**config.mk**
```make
export PLATFORM = ihp-sg13g2
export DESIGN_NAME = mcu_buffer_reader
export DESIGN_NICKNAME = d
export VERILOG_FILES = /design/src/rtl/mcu_buffer_reader_pkg.sv /design/src/rtl/mcu_buffer_reader_skid.sv /design/src/rtl/mcu_buffer_reader.sv
export SDC_FILE = /design/constraint.sdc
export NUM_CORES = 1
export LEC_CHECK = 0
export BUFFER_PORTS_ARGS = -buffer_cell sg13g2_buf_2
export CORE_MARGIN = 20
export CORE_UTILIZATION = 50
export CTS_CLUSTER_DIAMETER = 40
export DETAILED_ROUTE_END_ITERATION = 16
export PLACE_DENSITY = 0.74
export SLEW_MARGIN = 20
export SYNTH_ARGS = -nofsm -noshare
export SYNTH_HDL_FRONTEND = slang
export SYNTH_SLANG_ARGS = --single-unit
```
**constraint.sdc**
```tcl
create_clock -name clock -period 1.55 [get_ports clock]
set_input_delay 0.465 -clock clock [delete_from_list [all_inputs] [get_ports clock]]
set_output_delay 0.465 -clock clock [all_outputs]
set_load 0.03 [all_outputs]
```
**src/rtl/mcu_buffer_reader_pkg.sv**
```systemverilog
// Layout constants and FSM encoding shared by the MCU buffer reader and the camera ingester.
package mcu_buffer_reader_pkg;

  localparam int MCU_PIX  = 64;
  localparam int MCU_EDGE = 8;

  typedef enum logic [1:0] {
    ST_IDLE  = 2'd0,
    ST_READ  = 2'd1,
    ST_DRAIN = 2'd2
  } rd_state_t;

  typedef struct packed {
    logic [7:0] data;
    logic       first;
    logic       last;
  } pix_t;

  localparam int PIX_W = $bits(pix_t);

endpackage

```
**src/rtl/mcu_buffer_reader_skid.sv**
```systemverilog
// Two-entry skid FIFO between the EBR read pipe and the pixel stream; head is held until popped.
module mcu_skid_buffer
  import mcu_buffer_reader_pkg::*;
#(
  parameter int W = PIX_W
) (
  input  logic         clock,
  input  logic         reset,
  input  logic         in_valid,
  input  logic [W-1:0] in_data,
  output logic         out_valid,
  input  logic         out_ready,
  output logic [W-1:0] out_data,
  output logic [1:0]   count
);

  logic [W-1:0] mem [2];
  logic         wr_ptr, rd_ptr;
  logic         pop;

  assign pop       = out_valid && out_ready;
  assign out_valid = (count != 2'd0);
  assign out_data  = mem[rd_ptr];

  // The producer only issues a read when a slot is guaranteed, so push never sees a full buffer.
  always_ff @(posedge clock) begin
    if (in_valid) mem[wr_ptr] <= in_data;
  end

  always_ff @(posedge clock) begin
    if (reset) begin
      wr_ptr <= 1'b0;
      rd_ptr <= 1'b0;
      count  <= 2'd0;
    end else begin
      if (in_valid) wr_ptr <= ~wr_ptr;
      if (pop)      rd_ptr <= ~rd_ptr;
      count <= count + 2'(in_valid) - 2'(pop);
    end
  end

endmodule

```
**src/rtl/mcu_buffer_reader.sv**
```systemverilog
// Streams one completed MCU row out of the EBR ping-pong buffer as a valid/ready pixel stream.
// Define MCU_BUFFER_READER_OVERRUN_EN to get a sticky flag for row events dropped while one is pending.
module mcu_buffer_reader
  import mcu_buffer_reader_pkg::*;
#(
  parameter int width_pix = 320,
  parameter int num_ebr   = 5,
  parameter int ebr_size  = 512,
  localparam int BW = (num_ebr > 1) ? $clog2(num_ebr) : 1,
  localparam int AW = $clog2(ebr_size)
) (
  input  logic                 clock,
  input  logic                 reset,
  input  logic                 frontbuffer_select,
  input  logic                 frame_active,
  output logic                 rd_en,
  output logic                 rd_buffer_select,
  output logic [BW-1:0]        rd_block_select,
  output logic [AW-1:0]        rd_addr,
  input  logic [8*num_ebr-1:0] rd_data,
  output logic                 pix_valid,
  input  logic                 pix_ready,
  output logic [7:0]           pix_data,
  output logic                 pix_first,
  output logic                 pix_last,
  output logic                 overrun
);

  localparam int         NGRP     = width_pix / (MCU_EDGE * num_ebr);
  localparam int         GW       = AW - $clog2(MCU_PIX);
  localparam logic [2:0] EDGE_MAX = 3'(MCU_EDGE - 1);

  rd_state_t     state, state_nxt;
  logic          fb_q, evt, start, pending, pend_half;
  logic [2:0]    px, py;
  logic [BW-1:0] blk, blk_q;
  logic [GW-1:0] grp;
  logic          last_addr, issue, pop, rd_vld, first_q, last_q;
  logic [1:0]    occ;
  logic [2:0]    fill;
  pix_t          push_pix, head;

  assign evt       = frame_active && (frontbuffer_select != fb_q);
  assign start     = evt || pending;
  assign pop       = pix_valid && pix_ready;
  assign last_addr = (px == EDGE_MAX) && (py == EDGE_MAX) &&
                     (blk == BW'(num_ebr - 1)) && (grp == GW'(NGRP - 1));
  // Counting this cycle's pop lets a read issue every cycle while the consumer keeps up.
  assign fill      = {1'b0, occ} + {2'b0, rd_vld} - {2'b0, pop};

  always_ff @(posedge clock) begin
    if (reset) state <= ST_IDLE;
    else       state <= state_nxt;
  end

  always_comb begin
    state_nxt = state;
    case (state)
      ST_IDLE:  if (start) state_nxt = ST_READ;
      ST_READ:  if (issue && last_addr) state_nxt = ST_DRAIN;
      ST_DRAIN: if (occ == 2'd0 && !rd_vld) state_nxt = ST_IDLE;
      default:  state_nxt = ST_IDLE;
    endcase
  end

  always_comb begin
    issue = (state == ST_READ) && (fill < 3'd2);
    rd_en = issue;
  end

  assign rd_block_select = blk;
  assign rd_addr         = {grp, py, px};

  always_ff @(posedge clock) fb_q <= frontbuffer_select;

  always_ff @(posedge clock) begin
    if (reset) begin
      pending          <= 1'b0;
      pend_half        <= 1'b0;
      rd_buffer_select <= 1'b0;
      px <= '0; py <= '0; blk <= '0; grp <= '0;
      rd_vld  <= 1'b0;
      blk_q   <= '0;
      first_q <= 1'b0;
      last_q  <= 1'b0;
    end else begin
      // The completed half is the value frontbuffer_select held before the toggle.
      if (state == ST_IDLE && start) begin
        pending          <= 1'b0;
        rd_buffer_select <= pending ? pend_half : fb_q;
      end else if (evt && !pending) begin
        pending   <= 1'b1;
        pend_half <= fb_q;
      end
      rd_vld <= issue;
      if (issue) begin
        blk_q   <= blk;
        first_q <= (px == 3'd0) && (py == 3'd0);
        last_q  <= (px == EDGE_MAX) && (py == EDGE_MAX);
        px      <= px + 3'd1;
        if (px == EDGE_MAX) begin
          py <= py + 3'd1;
          if (py == EDGE_MAX) begin
            if (blk == BW'(num_ebr - 1)) begin
              blk <= '0;
              grp <= (grp == GW'(NGRP - 1)) ? '0 : grp + 1'b1;
            end else begin
              blk <= blk + 1'b1;
            end
          end
        end
      end
    end
  end

  assign push_pix = '{data: rd_data[{blk_q, 3'b000} +: 8], first: first_q, last: last_q};

  mcu_skid_buffer #(.W(PIX_W)) u_skid (
    .clock     (clock),
    .reset     (reset),
    .in_valid  (rd_vld),
    .in_data   (push_pix),
    .out_valid (pix_valid),
    .out_ready (pix_ready),
    .out_data  (head),
    .count     (occ)
  );

  assign pix_data  = head.data;
  assign pix_first = pix_valid && head.first;
  assign pix_last  = pix_valid && head.last;

`ifdef MCU_BUFFER_READER_OVERRUN_EN
  logic overrun_q;
  always_ff @(posedge clock) begin
    if (reset)               overrun_q <= 1'b0;
    else if (evt && pending) overrun_q <= 1'b1;
  end
  assign overrun = overrun_q;
`else
  assign overrun = 1'b0;
`endif

endmodule
```
==> metrics.yaml <==
status: "complete, no violations"
yosysMostFrequentCell: "o21ai_1"
via_count: 2347
synth_top_area_share_pct: 48.6
clock.fmax_ghz: 0.676
syn-cell-area_um2: 4940
crit_type: "primary input to output port"
setup_viol: 0
fin_skew_ps: 4.74
track_usage_pct: 6.72
clock-sinks: 49
dpl_worst_slack_ps: 1.95
fanout_violations: 0
min_to: "u_skid.mem[1][3]"
final_cells: 449
dpl.hpwl_um: 7610
cts_buffer_depth: 2
p_leak_uw: 0.225
wl_metal3_um: 3840
drt-metal2-wl_um: 5340
synth-main-ff-cell: "dfrbpq_1"
final_util_pct: 65.5
slew_headroom_pct: 90.9
min_period_ps: 1480
dieWidth_um: 139
crit_fanout: 4
drive_gt1_share_pct: 21.2
cts_tree: "done"
io_pins: 71
dr_wl_metal4_um: 168
cts_buffers: 9
worst-path-buf-inv: 3
ff2ff_path_depth: 7
peakVddDrop_mv: 6.23
ys_ff_latch: 49
ant_nets: 0
netlist_top_cells_area: "dfrbpq_1 (49%), o21ai_1 (9.4%), mux2_1 (7.3%)"
setup_slack_ps: 69.8
yosysWarnings: 1
finalWirelength_um: 9340
initial_utilization_pct: 52.9
slowest_delay_ps: 120
yosysUniqueCellTypes: 33
clock_latency_ps: 230
end_kind: "output port"
cp-start-kind: "primary input"
r2r_slack_ps: 290
gp_congestion: 0.527
synth_commonest_cells: "o21ai_1 (51), dfrbpq_1 (49), nand2_1 (36)"
clkTransAtPathRegs_ps: 50
drt_iter0_markers: 183
hold_viol: 0
critical-path-top-delay-family: "buffers and inverters"
syn_area_per_cell_um2: 16.0
antenna_found_initial: 0
synthDominantAreaCellType: "dfrbpq_1"
drtPass1Iterations: 4
fin_nets: 489
area_delta_synth_final_pct: 23.9
r2r-start: "u_skid.count[0]"
grt_overflow: 0
vias_per_cell: 5.23
cellPowerDensity_nw_per_um2: 472
grt_pass1_vias: 2439
diodes: 0
dp_cells: 433
finalMaxSlewViolations: 0
die_area_um2: 19400
setup_tns_ps: 0
core_area_um2: 9340
max_cap_violations: 0
clockRootBuffer: "buf_4"
fin_crit_sh_pct: 95.5
cp.required_ps: 1080
grt_pass1_wl_um: 14800
rows: 25
worstPathArrival_ps: 1020
rsz0062_at_grt: "no"
synth-seq-area-share_pct: 48.6
synthCells: 308
p_total_uw: 2890
min_path_type: "flop to flop"
drc: 0
htreeDepth: 3
cts_setup_buffers: 0
cts_hold_buffers: 0
tap_cells: 0
fp.dieH_um: 139
crit_chain: "buf_2 -> nand2b_1 -> a21oi_2 -> o21ai_1 -> inv_1 -> buf_4"
timing.rr.end: "blk_q[1]"
wl_per_cell_um: 20.8
grt_max_degree: 9
cts_resized: 0
cpMaxStageDelayCell: "buf_4"
hp-start: "u_skid.mem[1][3]"
holdPathStages: 2
worstMarginPinSlew_ps: 228
numPortBuffers: 69
cell families (layout without fill, tap and decap cells):
family / count (synthesis) / count (layout) / share of synthesized area [%]
multiplexers: 20 / 20 / 7.34
buffers and inverters: 27 / 120 / 4.33
other: 2 / 50 / 0.294
AO/OA/AOI/OAI: 86 / 86 / 16.1
AND/OR/NAND/NOR: 119 / 119 / 21.9
XOR/XNOR: 5 / 5 / 1.47
flip-flops: 49 / 49 / 48.6
worst max-delay path by stage:
stage	startpoint	end	slack, ps	cells after the start
3_3_place_gp	pix_ready	blk_q[1]	40	8
2_1_floorplan	pix_ready	rd_en	60	6
6_report	pix_ready	rd_en	70	6
3_5_place_dp	pix_ready	blk_q[1]	2	8
4_1_cts	pix_ready	rd_en	60	6
5_1_grt	pix_ready	rd_en	10	6
area by class of cell:
class | count | area, um^2
Clock buffer | 9 | 131
Clock inverter | 7 | 38.1
Fill cell | 514 | 3220
Inverter | 8 | 43.5
Multi-Input combinational cell | 230 | 2320
Sequential cell | 49 | 2400
Tie cell | 50 | 363
Timing Repair Buffer | 96 | 831
cell usage in the layout, fill, tap and decap left out, types with 3 or more instances in the layout:
| cell | instances |
|---|---|
| inv_1 | 15 |
| nor2b_1 | 26 |
| o21ai_1 | 51 |
| a21oi_2 | 3 |
| buf_4 | 10 |
| buf_1 | 25 |
| mux2_1 | 20 |
| dfrbpq_1 | 48 |
| nor3_1 | 4 |
| nand2_1 | 36 |
| or4_1 | 3 |
| buf_2 | 70 |
| nand2b_1 | 8 |
| or3_2 | 3 |
| a21oi_1 | 32 |
| tiehi | 49 |
| or3_1 | 3 |
| nor2_1 | 16 |
| or2_1 | 4 |
| xor2_1 | 3 |
power breakdown:
part	switching [uW]	total [uW]	internal [uW]
sequential	57.8	1970	1910
combinational	229	414	185
clock	281	509	228
metal layers:
metal / global-route usage (%) / up-vias / share of wire, %
Metal4: 0.144 / 0 / 1.8
Metal3: 10.1 / 30 / 41
Metal5: 0 / - / 0
Metal1: - / 1311 / -
Metal2: 17.6 / 1006 / 57
worst min-delay path, delay by kind of cell (launching register included):
kind | cells | cell delay [ps]
AND/OR/NAND/NOR | 1 | 40
flip-flops | 1 | 180
AO/OA/AOI/OAI | 1 | 40
metrics by stage:
step / area, um^2 / hold slack [ps]
3_5_place_dp: 5940 / 277
2_1_floorplan: 5290 / 262
5_1_grt: 6120 / 302
4_1_cts: 6110 / 290
3_3_place_gp: 5940 / 271
6_report: 6120 / 286
registers in the layout, indices dropped and copies added (netlist names), named ones only:
register and flops:
fb_q 1, py 3, pend_half 1, rd_buffer_select 1, rd_vld 1, rd_block_select 3
u_skid.rd_ptr 1, state 2, first_q 1, pending 1, blk_q 3, u_skid.count 2
px 3, grp 3, last_q 1, u_skid.mem 20, u_skid.wr_ptr 1
Power figures use the tool's default switching activity.
